<file path="src/rtl/fetch_unit.sv">
`default_nettype none
// ============================================================================
//  Module   : fetch_unit
//  Purpose  : MIPS instruction-fetch stage. It holds the PC, drives the
//             I-cache read request, selects the next PC (sequential, branch
//             or jump) and owns the IF/ID pipeline latch.
//  Revision : 1.0 - initial release
// ============================================================================
module fetch_unit #(
  parameter logic [31:0] PC_INIT  = 32'h0000_0000,
  parameter logic [31:0] NOP_WORD = 32'h0000_0000
) (
  input  logic        CLK,
  input  logic        nRST,
  input  logic        pcWEN,
  input  logic        IFID_enable,
  input  logic        IFID_flush,
  input  logic        halt,
  input  logic        branch_taken,
  input  logic [31:0] branch_target,
  input  logic        jump_taken,
  input  logic [31:0] jump_target,
  input  logic        ihit,
  input  logic [31:0] iload,
  output logic        iREN,
  output logic [31:0] iaddr,
  output logic [31:0] IFID_instr,
  output logic [31:0] IFID_pc,
  output logic [31:0] IFID_npc,
  output logic        IFID_valid,
  output logic        halted
);

  typedef enum logic [1:0] {
    RUN    = 2'd0,
    PEND   = 2'd1,
    HALTED = 2'd2
  } state_t;

  state_t      r_state;
  state_t      w_state_nxt;
  logic [31:0] r_pc;
  logic [31:0] w_pc_nxt;
  logic        r_pend_v;
  logic        w_pend_v_nxt;
  logic [31:0] r_pend_addr;
  logic [31:0] w_pend_addr_nxt;
  logic [31:0] w_pc_plus4;

  // Sequential successor; wraps naturally modulo 2^32.
  assign w_pc_plus4 = r_pc + 32'd4;

  assign iaddr  = r_pc;
  assign iREN   = (r_state != HALTED);
  assign halted = (r_state == HALTED);

  // State, PC and pending-redirect registers.
  always_ff @(posedge CLK or negedge nRST) begin
    if (!nRST) begin
      r_state     <= RUN;
      r_pc        <= PC_INIT;
      r_pend_v    <= 1'b0;
      r_pend_addr <= 32'h0;
    end else begin
      r_state     <= w_state_nxt;
      r_pc        <= w_pc_nxt;
      r_pend_v    <= w_pend_v_nxt;
      r_pend_addr <= w_pend_addr_nxt;
    end
  end

  // Next-state / next-PC: halt beats everything, then a PC write consumes
  // redirects, otherwise a redirect is parked until the PC may move.
  always_comb begin
    w_state_nxt     = r_state;
    w_pc_nxt        = r_pc;
    w_pend_v_nxt    = r_pend_v;
    w_pend_addr_nxt = r_pend_addr;

    if (halt) begin
      w_state_nxt  = HALTED;
      w_pend_v_nxt = 1'b0;
    end else if (r_state == HALTED) begin
      w_state_nxt  = HALTED;
      w_pend_v_nxt = 1'b0;
    end else if (pcWEN) begin
      if (branch_taken)    w_pc_nxt = branch_target;
      else if (r_pend_v)   w_pc_nxt = r_pend_addr;
      else if (jump_taken) w_pc_nxt = jump_target;
      else                 w_pc_nxt = w_pc_plus4;
      w_pend_v_nxt = 1'b0;
      w_state_nxt  = RUN;
    end else if (branch_taken) begin
      // A later branch supersedes whatever was parked.
      w_pend_addr_nxt = branch_target;
      w_pend_v_nxt    = 1'b1;
      w_state_nxt     = PEND;
    end else if (jump_taken) begin
      // An already parked redirect is older and therefore wins over a jump.
      if (!r_pend_v) w_pend_addr_nxt = jump_target;
      w_pend_v_nxt = 1'b1;
      w_state_nxt  = PEND;
    end
  end

  // IF/ID latch: flush first, then load (real fetch or halted bubble), else hold.
  always_ff @(posedge CLK or negedge nRST) begin
    if (!nRST) begin
      IFID_instr <= NOP_WORD;
      IFID_pc    <= 32'h0;
      IFID_npc   <= 32'h0;
      IFID_valid <= 1'b0;
    end else if (IFID_flush) begin
      IFID_instr <= NOP_WORD;
      IFID_pc    <= 32'h0;
      IFID_npc   <= 32'h0;
      IFID_valid <= 1'b0;
    end else if (IFID_enable && (r_state != HALTED)) begin
      IFID_instr <= ihit ? iload : NOP_WORD;
      IFID_pc    <= r_pc;
      IFID_npc   <= w_pc_plus4;
      IFID_valid <= ihit;
    end else if (IFID_enable) begin
      IFID_instr <= NOP_WORD;
      IFID_pc    <= 32'h0;
      IFID_npc   <= 32'h0;
      IFID_valid <= 1'b0;
    end
  end

endmodule
`default_nettype wire
</file>
<file path="config.mk">
export PLATFORM = ihp-sg13g2
export DESIGN_NAME = fetch_unit
export DESIGN_NICKNAME = d
export VERILOG_FILES = /design/src/rtl/fetch_unit.sv
export SDC_FILE = /design/constraint.sdc
export NUM_CORES = 1
export LEC_CHECK = 0
export ABC_CLOCK_PERIOD_IN_PS = 1900
export BUFFER_PORTS_ARGS = -buffer_cell sg13g2_buf_2
export CORE_MARGIN = 25
export CORE_UTILIZATION = 58
export DETAILED_ROUTE_END_ITERATION = 10
export GPL_ROUTABILITY_DRIVEN = 0
export PLACE_DENSITY = 0.95
export SETUP_SLACK_MARGIN = 0.1
export SLEW_MARGIN = 5
export SYNTH_ARGS = -nofsm -noshare
export SYNTH_HDL_FRONTEND = slang
export SYNTH_SLANG_ARGS = --single-unit
</file>
<file path="constraint.sdc">
create_clock -name CLK -period 1.9 [get_ports CLK]
set_input_delay 0.285 -clock CLK [delete_from_list [all_inputs] [get_ports CLK]]
set_output_delay 0.285 -clock CLK [all_outputs]
set_load 0.02 [all_outputs]
</file>
Yosys cells after proc, flatten, opt, wreduce, memory -nomap -nowiden
Index checks and enable logic that the tools add are counted.
{ "op_classes": {"n_addsub": 1, "eq_ne": 3, "mux": 27, "bitwise": 3, "reduce_logical": 6} }
{ "op_table": {"columns": ["operator", "count"], "rows": [
  ["$mux W32", 14],
  ["$add A32 B3 Y32 const B", 1],
  ["$mux W2", 5],
  ["$mux W1", 8],
  ["$reduce_and A5 Y1", 1],
  ["$reduce_bool A5 Y1", 1],
  ["$ne A2 B2 Y1 const B", 2],
  ["$not A1 Y1", 3],
  ["$reduce_and A3 Y1", 1],
  ["$reduce_bool A3 Y1", 1],
  ["$eq A2 B2 Y1 const B", 1],
  ["$reduce_bool A2 Y1", 1],
  ["$logic_and A1 B1 Y1", 1]
]} }
{ "word_totals": {"ff_bits": 164, "inputBits": 105, "out_inout_bits": 131, "wordCells": 48} }

Logic depth before layout (Yosys ltp)
Gate-level depths: netlist of run 1.
{ "depth": {"word_depth": 5, "mapped_depth": 10, "mapped_depth_nobuf": 6} }

Worst setup path before layout of run 1
Ideal clock, no wire load.
{ "synth_timing": {"path_type": "register to register", "from": "register r_pc[17], in the netlist iaddr[17]", "to": "register IFID_npc[29]", "setup_time_ns": 0.128, "t_arrival_ns": 1.196, "t_required_ns": 1.772, "setup_slack_ns": 0.575, "stages_incl_launch_ff": 9, "path_buffers": 3, "synth_period_minus_slack_ns": 1.325, "cell_sequence": "dfrbpq_1 -> buf_8 -> and4_1 -> buf_4 -> and4_1 -> buf_8 -> nand4_1 -> xnor2_1 -> o21ai_1"} }
{ "synth_between": {"elab_chain_len": 3} }
{ "synth_lines": {"columns": ["element", "line_no", "rtl"], "rows": [
  ["start: declaration", "42", "logic [31:0] r_pc;"],
  ["start signal: assignment", "66", "r_pc <= w_pc_nxt;"],
  ["$add A32 B3 Y32", "51", "assign w_pc_plus4 = r_pc + 32'd4;"],
  ["$mux W32", "118", "end else if (IFID_enable && (r_state != HALTED)) begin"],
  ["$mux W32", "113", "end else if (IFID_flush) begin"],
  ["end signal: assignment", "121", "IFID_npc <= w_pc_plus4;"],
  ["end: declaration", "29", "output logic [31:0] IFID_npc,"]
]} }
Every way passes these cells.
A chain may end at the register's enable or synchronous reset.

Worst setup path after layout of run 1
{ "layout_timing": {"from": "register r_pc[4], in the netlist iaddr[4]", "to": "register IFID_npc[29]"} }
Same word-level chain as after synthesis.

==> results of run 1 <==
==> worst min-delay path, delay by kind of cell <==
family	cells	cell delay, ns
AOI/OAI and AO/OA	1	0.06
buffers and inverters	2	0.09
==> flip-flops by register name, indices dropped and copies added, names as in the netlist <==
register and count:
IFID_instr 32, IFID_npc 30, IFID_pc 32, IFID_valid 1, iaddr 32, r_pend_addr 32, r_state 2
==> layout make-up <==
cell class	count	share of cell area
sequential	161	0.419
timing repair buffer	366	0.166
multi-input combinational	571	0.306
inverter	100	0.0290
clock buffer	49	0.0799
clock inverter	1	0.000289
==> per-layer routing <==
layer   track usage  vias to the layer above  share of wire
Metal1            -                     4033              -
Metal2        0.298                     4081           0.45
Metal3        0.209                      552           0.47
Metal4      0.00526                       19          0.072
Metal5            0                        -         0.0025
==> stage by stage <==
stage               setup slack [ns]  std cells  power [W]   util
detailed placement             0.348       1198    0.00538  0.677
CTS                            0.270       1248    0.00898  0.736
global route                   0.124       1248    0.00921  0.736
floorplan                      0.575        928    0.00513      -
finish                         0.240       1248    0.00900  0.736
global placement               0.394       1198    0.00535  0.677
==> power by group <==
group	internal (W)	switching, W
Sequential	0.00465	0.000110
Clock	0.00250	0.00114
Combinational	0.000234	0.000374
==> cells in the mapped netlist, types with 5 or more instances <==
| cell | n |
|---|---|
| a21o_1 | 12 |
| a21oi_1 | 50 |
| a221oi_1 | 19 |
| a22oi_1 | 128 |
| and2_1 | 18 |
| and4_1 | 6 |
| buf_1 | 50 |
| buf_2 | 22 |
| buf_4 | 10 |
| buf_8 | 14 |
| dfrbpq_1 | 161 |
| inv_1 | 99 |
| nand2_1 | 59 |
| nand2b_1 | 22 |
| nand3_1 | 23 |
| nand4_1 | 15 |
| nor2_1 | 37 |
| nor3_1 | 12 |
| nor4_1 | 8 |
| o21ai_1 | 103 |
| xnor2_1 | 23 |
| xor2_1 | 5 |
==> final timing paths <==
path,start,end,slack (ns),cells after the start
max in group asynchronous,nRST,IFID_npc[5],1.07,4
worst min register to register,IFID_npc[30],IFID_npc[30],0.29,2
worst min-delay path,iload[27],IFID_instr[27],0.10,3
min in group asynchronous,nRST,r_pend_addr[22],0.19,1
worst max register to register,iaddr[4],IFID_npc[29],0.24,6
worst max-delay path,iaddr[4],IFID_npc[29],0.24,6
==> cells in the final DEF (no fill, tap or decap) <==
cell type  synthesis  final
inv_2              1      1
mux2_1             3      3
nor3_2             4      4
buf_8             14     34
buf_2             22    240
dfrbpq_1         161    161
nor4_1             8      8
nand3_1           23     23
a21oi_1           50     50
a21o_1            12     12
a221oi_1          19     19
and2_1            18     18
nor2_1            37     37
nand2b_1          22     22
a22oi_1          128    128
buf_16             0     16
o21ai_1          103    103
nand2_1           59     59
xnor2_1           23     23
and3_1             1      1
buf_4             10      2
or2_1              4      4
inv_1             99    100
and4_1             6      6
buf_1             50    123
nand2_2            1      1
or4_1              3      3
nor4_2             4      4
nor2b_1            4      4
and3_2             1      1
nand3b_1           3      3
xor2_1             5      5
nor3_1            12     12
nand4_1           15     15
a21oi_2            1      1
or3_1              2      2
==> cell families after synthesis <==
logic type	after synthesis	synth area share
AO/OA/AOI/OAI	313	0.211
AND/OR/NAND/NOR	227	0.137
buffers and inverters	196	0.104
flip-flops	161	0.518
XOR/XNOR	28	0.0267
multiplexers	3	0.00357
==> flow_summary.toml, run 1 <==
[critical_path]
crit_slowest_cell = "dfrbpq_1"
start_kind = "register"
cp_max_fo = 8
cp_common_cell = "nand4_1"
end_kind = "register"
required_ns = 2.12
cp.buffers_inverters = 1
crit_arrival_ns = 1.88
path_cells = "nand4_1 -> buf_1 -> nor3_2 -> nand4_1 -> xnor2_1 -> o21ai_1"
cp_top_family = "simple AND/OR/NAND/NOR gates"
cp_slowest_stage_delay_ns = 0.30
path_class = "reg2reg"

[global_routing]
grt_pass1_vias = 8507
grt_max_degree = 17
grt_pass1_wl_um = 64200
track_usage = 0.126
overflow = 0
grt_antenna_before_repair = 0

[detailed_routing]
via_per_inst = 6.96
drtPass1Iterations = 5
drc = 0
wl_metal2_um = 19600
wl_per_cell_um = 34.8
drtIter0Drc = 851
routed-wl-metal4_um = 3110
ant_nets = 0
via_count = 8685
wl_metal3_um = 20600
drt-total-wl_um = 43400

[cts]
clock_path_buffers = 3
cts.htree.levels = 5
clk_pin_slew_ns = 0.03
cts-buffers-inserted = 49
ctsResizeCount = 0
hold_buffers = 0
numClockSinks = 161
root_buffer = "buf_8"
clock_latency_ns = 0.37
cts_tree = "done"
post-cts-setup-buffer-count = 0

[sta]
finalCritPeriodShare = 0.874
whs_ns = 0.101
maxSlewHeadroom = 0.842
grt_setup_unrepaired = "no"
drv_fanout = 1
setup_violations = 0
worst_clock_skew_ns = 0.00447
setup_tns_ns = 0
max_freq_ghz = 0.602
fin_crit_ns = 1.66
hold_viol_final = 0
max_slew.worst_pin.slew_ns = 0.397
slew_violations = 0

[synthesis]
ys_seq_area_frac = 0.518
syn_inst = 928
synth_fp_nets = 1033
syn_area_um2 = 15200
synth_ff_type = "dfrbpq_1"
syn_avg_cell_area_um2 = 16.4
yosysTopAreaCellShare = 0.518
synth_area_leaders = "dfrbpq_1, a22oi_1, o21ai_1"
synth_area_leader_cell = "dfrbpq_1"
synth_warnings = 1
yosysUniqueCellTypes = 35
synth_seq_cells = 161

[final_layout]
n_antenna_cell = 0
area_growth_pct = 23.6
nNetsFinal = 1354
finalInstanceArea_um2 = 18800
nFillCells = 1054
seqCellArea_um2 = 7890
layout-drive-gt1-share = 0.244
multi_input_area_um2 = 5770

[pwr]
p_per_area_nw_per_um2 = 478
peakVddDrop_uv = 11000
p_leak_nw = 580

[run_status]
status = "finished, violations left"
failed_checks = "fanout limit"

[placed_design]
hpwl_um = 33800
placed_cell_area_um2 = 17300
port_buffers = 235

[die]
dieWidth_um = 212
die_y_um = 212
ios = 236
num_rows = 42
taps = 0
die_area_um2 = 45000
floorplan.initialDensity = 0.595
core_area_um2 = 25600

[worst_hold_path]
min_path_type = "in2reg"

[flow_run]
drv_cap = 0
Note: power is estimated with default switching activity, not from simulation.
==> run 2: changes to the inputs <==
BUFFER_PORTS_ARGS = default   (was -buffer_cell sg13g2_buf_2)
CORE_UTILIZATION = 63   (was 58)
DONT_BUFFER_PORTS = 1   (was default)
PLACE_DENSITY = 0.91   (was 0.95)
==> run 2 against run 1 <==
The run still ends with fanout limit unresolved. Clock power hardly changed. Critical path depth is 1 lower. Cell count is 22% lower. Critical endpoint is now iaddr[26].
==> flow_summary.toml, run 2 (synthesis gave the netlist of run 1 again) <==
[run_status]
status = "finished, violations left"
failed_checks = "fanout limit"

[cts]
cts-buffers-inserted = 49
clock_latency_ns = 0.37
root_buffer = "buf_8"
cts.htree.levels = 5
ctsResizeCount = 0
clock_path_buffers = 3
clk_pin_slew_ns = 0.03
numClockSinks = 161
hold_buffers = 0
cts_tree = "done"
post-cts-setup-buffer-count = 0

[sta]
grt_setup_unrepaired = "no"
drv_fanout = 1
setup_tns_ns = 0
finalCritPeriodShare = 0.902
hold_viol_final = 0
worst_clock_skew_ns = 0.00384
maxSlewHeadroom = 0.833
whs_ns = 0.0188
fin_crit_ns = 1.71
max_freq_ghz = 0.584
max_slew.worst_pin.slew_ns = 0.419
slew_violations = 0
setup_violations = 0

[flow_run]
drv_cap = 0

[detailed_routing]
drc = 0
drtIter0Drc = 718
routed-wl-metal4_um = 2010
drt-total-wl_um = 38700
via_count = 7462
wl_per_cell_um = 39.6
via_per_inst = 7.65
ant_nets = 0
drtPass1Iterations = 4
wl_metal2_um = 17000
wl_metal3_um = 19600

[final_layout]
nNetsFinal = 1082
fin_util = 0.700
finalInstanceArea_um2 = 16400
final_common_cell = "dfrbpq_1"
layout-drive-gt1-share = 0.0676
layout_common_cells = "dfrbpq_1, a22oi_1, o21ai_1, inv_1, buf_1"
multi_input_area_um2 = 5770
instances_no_fill = 976
n_antenna_cell = 0
seqCellArea_um2 = 7890
area_growth_pct = 7.63
nFillCells = 1037

[critical_path]
crit_arrival_ns = 1.95
cp_max_fo = 7
cp_slowest_stage_delay_ns = 0.36
crit_slowest_cell = "nand4_1"
path_cells = "and4_1 -> nand4_1 -> nor3_1 -> xnor2_1 -> o21ai_1"
path_class = "reg2reg"
required_ns = 2.13
cp.buffers_inverters = 0
end_kind = "register"
cp_top_family = "simple AND/OR/NAND/NOR gates"
start_kind = "register"

[die]
die_y_um = 206
taps = 0
dieWidth_um = 206
num_rows = 40
die_area_um2 = 42200
ios = 236
core_area_um2 = 23400
floorplan.initialDensity = 0.650

[pwr]
p_per_area_nw_per_um2 = 534
p_leak_nw = 553
peakVddDrop_uv = 15200

[placed_design]
hpwl_um = 29700
placed_cell_area_um2 = 14900
port_buffers = 0
dpl.cell_count = 926

[global_routing]
overflow = 0
grt_max_degree = 162
grt_pass1_wl_um = 55700
grt_antenna_before_repair = 0
track_usage = 0.118
grt_pass1_vias = 7168

[worst_hold_path]
min_path_type = "in2reg"
[run 2: metrics by stage]
stage                     total power (W)  setup WS (ns)
after global routing              0.00895          0.153
final                             0.00876          0.186
after CTS                         0.00875          0.266
after floorplan                   0.00513          0.575
after detailed placement          0.00516          0.285
after global placement            0.00514          0.383
[run 2: area by class of cell]
| cell class | count | share of cell area |
|---|---|---|
| timing repair buffer | 94 | 0.0421 |
| multi-input combinational | 571 | 0.352 |
| clock buffer | 49 | 0.0917 |
| clock inverter | 1 | 0.000332 |
| sequential | 161 | 0.481 |
| inverter | 100 | 0.0333 |
[run 2: worst paths after layout]
check | start | slack (ns) | cells past startpoint | endpoint
min in group asynchronous | nRST | 0.05 | 0 | r_pend_addr[16]
worst max register to register | iaddr[14] | 0.19 | 5 | iaddr[26]
worst min register to register | r_pend_addr[18] | 0.31 | 2 | r_pend_addr[18]
max in group asynchronous | nRST | 1.74 | 0 | IFID_instr[28]
worst max-delay path | iaddr[14] | 0.19 | 5 | iaddr[26]
worst min-delay path | branch_taken | 0.02 | 1 | r_pend_addr[15]
[run 2: metal layers]
layer,track usage,share of wire
Metal4,0.00440,0.052
Metal2,0.264,0.44
Metal5,0,0.0019
Metal3,0.208,0.51
[run 2: report_power, final]
| group | switching (W) | internal (W) |
|---|---|---|
| clock network | 0.00113 | 0.00250 |
| registers | 0.000119 | 0.00465 |
| logic | 0.000230 | 0.000131 |
| total | 0.00148 | 0.00728 |
==> run 3: changes to the inputs <==
CORE_UTILIZATION = 43   (was 63)
PLACE_DENSITY = 0.68   (was 0.91)
==> run 3 against run 2 <==
The flow still finishes with violations (fanout limit). Total power is 0.11% higher. Largest cell class unchanged. Worst setup slack better by 0.16 ns. Maximum frequency grew 10%. Combinational power is 4% higher. Highest routed layer unchanged. Largest power group unchanged. Critical path depth increased by 1.
==> flow_summary.toml, run 3 (synthesis gave the netlist of run 1 again) <==
[final_layout]
n_antenna_cell = 0
layout-drive-gt1-share = 0.0680
nNetsFinal = 1092
layout_common_cells = "dfrbpq_1, a22oi_1, o21ai_1, inv_1, buf_1"
fin_util = 0.474
multi_input_area_um2 = 5770
final_common_cell = "dfrbpq_1"
nFillCells = 1989
area_growth_pct = 8.12
seqCellArea_um2 = 7890

[run_status]
failed_checks = "fanout limit"
status = "finished, violations left"

[sta]
worst_clock_skew_ns = 0.00575
fin_crit_ns = 1.55
max_slew.worst_pin.slew_ns = 0.406
drv_fanout = 1
max_freq_ghz = 0.644
hold_viol_final = 0
maxSlewHeadroom = 0.838
grt_setup_unrepaired = "no"
setup_tns_ns = 0
slew_violations = 0
setup_violations = 0
finalCritPeriodShare = 0.817

[detailed_routing]
via_per_inst = 7.24
drc = 0
via_count = 7142
drtIter0Drc = 362
ant_nets = 0
drtPass1Iterations = 4
wl_per_cell_um = 40.2
drt-total-wl_um = 39600

[die]
num_rows = 49
core_area_um2 = 34800
ios = 236
taps = 0
floorplan.initialDensity = 0.438
die_area_um2 = 56800
dieWidth_um = 238
die_y_um = 238

[cts]
ctsResizeCount = 0
cts.htree.levels = 5
numClockSinks = 161
clock_path_buffers = 3
cts-buffers-inserted = 49
cts_tree = "done"
post-cts-setup-buffer-count = 0
clk_pin_slew_ns = 0.03
clock_latency_ns = 0.37
hold_buffers = 0
root_buffer = "buf_8"

[pwr]
peakVddDrop_uv = 6390
p_leak_nw = 1240
p_per_area_nw_per_um2 = 532

[critical_path]
crit_arrival_ns = 1.78
start_kind = "register"
path_class = "reg2reg"
cp_slowest_stage_delay_ns = 0.33
end_kind = "register"
cp.buffers_inverters = 1
cp_top_family = "simple AND/OR/NAND/NOR gates"
cp_max_fo = 8
path_cells = "nand4_1 -> nor3_2 -> buf_1 -> nand3_1 -> xor2_1 -> o21ai_1"
crit_slowest_cell = "dfrbpq_1"
required_ns = 2.13

[global_routing]
grt_pass1_vias = 7196
grt_pass1_wl_um = 57300
grt_max_degree = 162
grt_antenna_before_repair = 0
track_usage = 0.0897
overflow = 0

[placed_design]
port_buffers = 0
hpwl_um = 31100

[flow_run]
drv_cap = 0

[worst_hold_path]
min_path_type = "in2reg"
run 3: cell count changes in the layout (fill, tap and decap cells not counted):
cell / before / now
buf_1: 89 / 98
buf_2: 5 / 6
run 3: layer usage:
| metal | GRT usage | routed length (um) | up-vias |
|---|---|---|---|
| Metal2 | 0.189 | 17300 | 3424 |
| Metal1 | - | - | 3511 |
| Metal3 | 0.169 | 20700 | 204 |
| Metal4 | 0.00181 | 1580 | 3 |
| Metal5 | 0 | 28 | - |
run 3: per-stage QoR:
step | hold WS [ns] | instances | total power, W | setup slack (ns) | cell area, um2
floorplan | 0.279 | 928 | 0.00513 | 0.575 | 15200
global placement | 0.292 | 936 | 0.00516 | 0.408 | 15000
detailed placement | 0.291 | 936 | 0.00517 | 0.361 | 15000
CTS | 0.00406 | 986 | 0.00880 | 0.363 | 16500
global route | 0.00346 | 986 | 0.00900 | 0.172 | 16500
finish | 0.0104 | 986 | 0.00876 | 0.348 | 16500
run 3: path summary, 6_finish.rpt:
kind                                start         endpoint  slack (ns)  depth (start not counted)
min reg2reg                r_pend_addr[1]   r_pend_addr[1]        0.30                          2
max in group asynchronous            nRST        iaddr[22]        1.73                          0
max                              iaddr[9]     IFID_npc[20]        0.35                          6
min                          branch_taken   r_pend_addr[8]        0.01                          1
min in group asynchronous            nRST  r_pend_addr[16]        0.05                          0
max reg2reg                      iaddr[9]     IFID_npc[20]        0.35                          6
run 3: final cells by class:
type                            count  area share
Inverter                          100      0.0331
Sequential cell                   161       0.479
Clock buffer                       49      0.0913
Timing Repair Buffer              104      0.0465
Multi-Input combinational cell    571       0.350
Clock inverter                      1    0.000330
run 3: where the power goes:
part | internal, W | total (W) | switching (W)
logic | 0.000135 | 0.000377 | 0.000242
clock network | 0.00250 | 0.00363 | 0.00114
registers | 0.00465 | 0.00476 | 0.000105
total | 0.00728 | 0.00876 | 0.00148
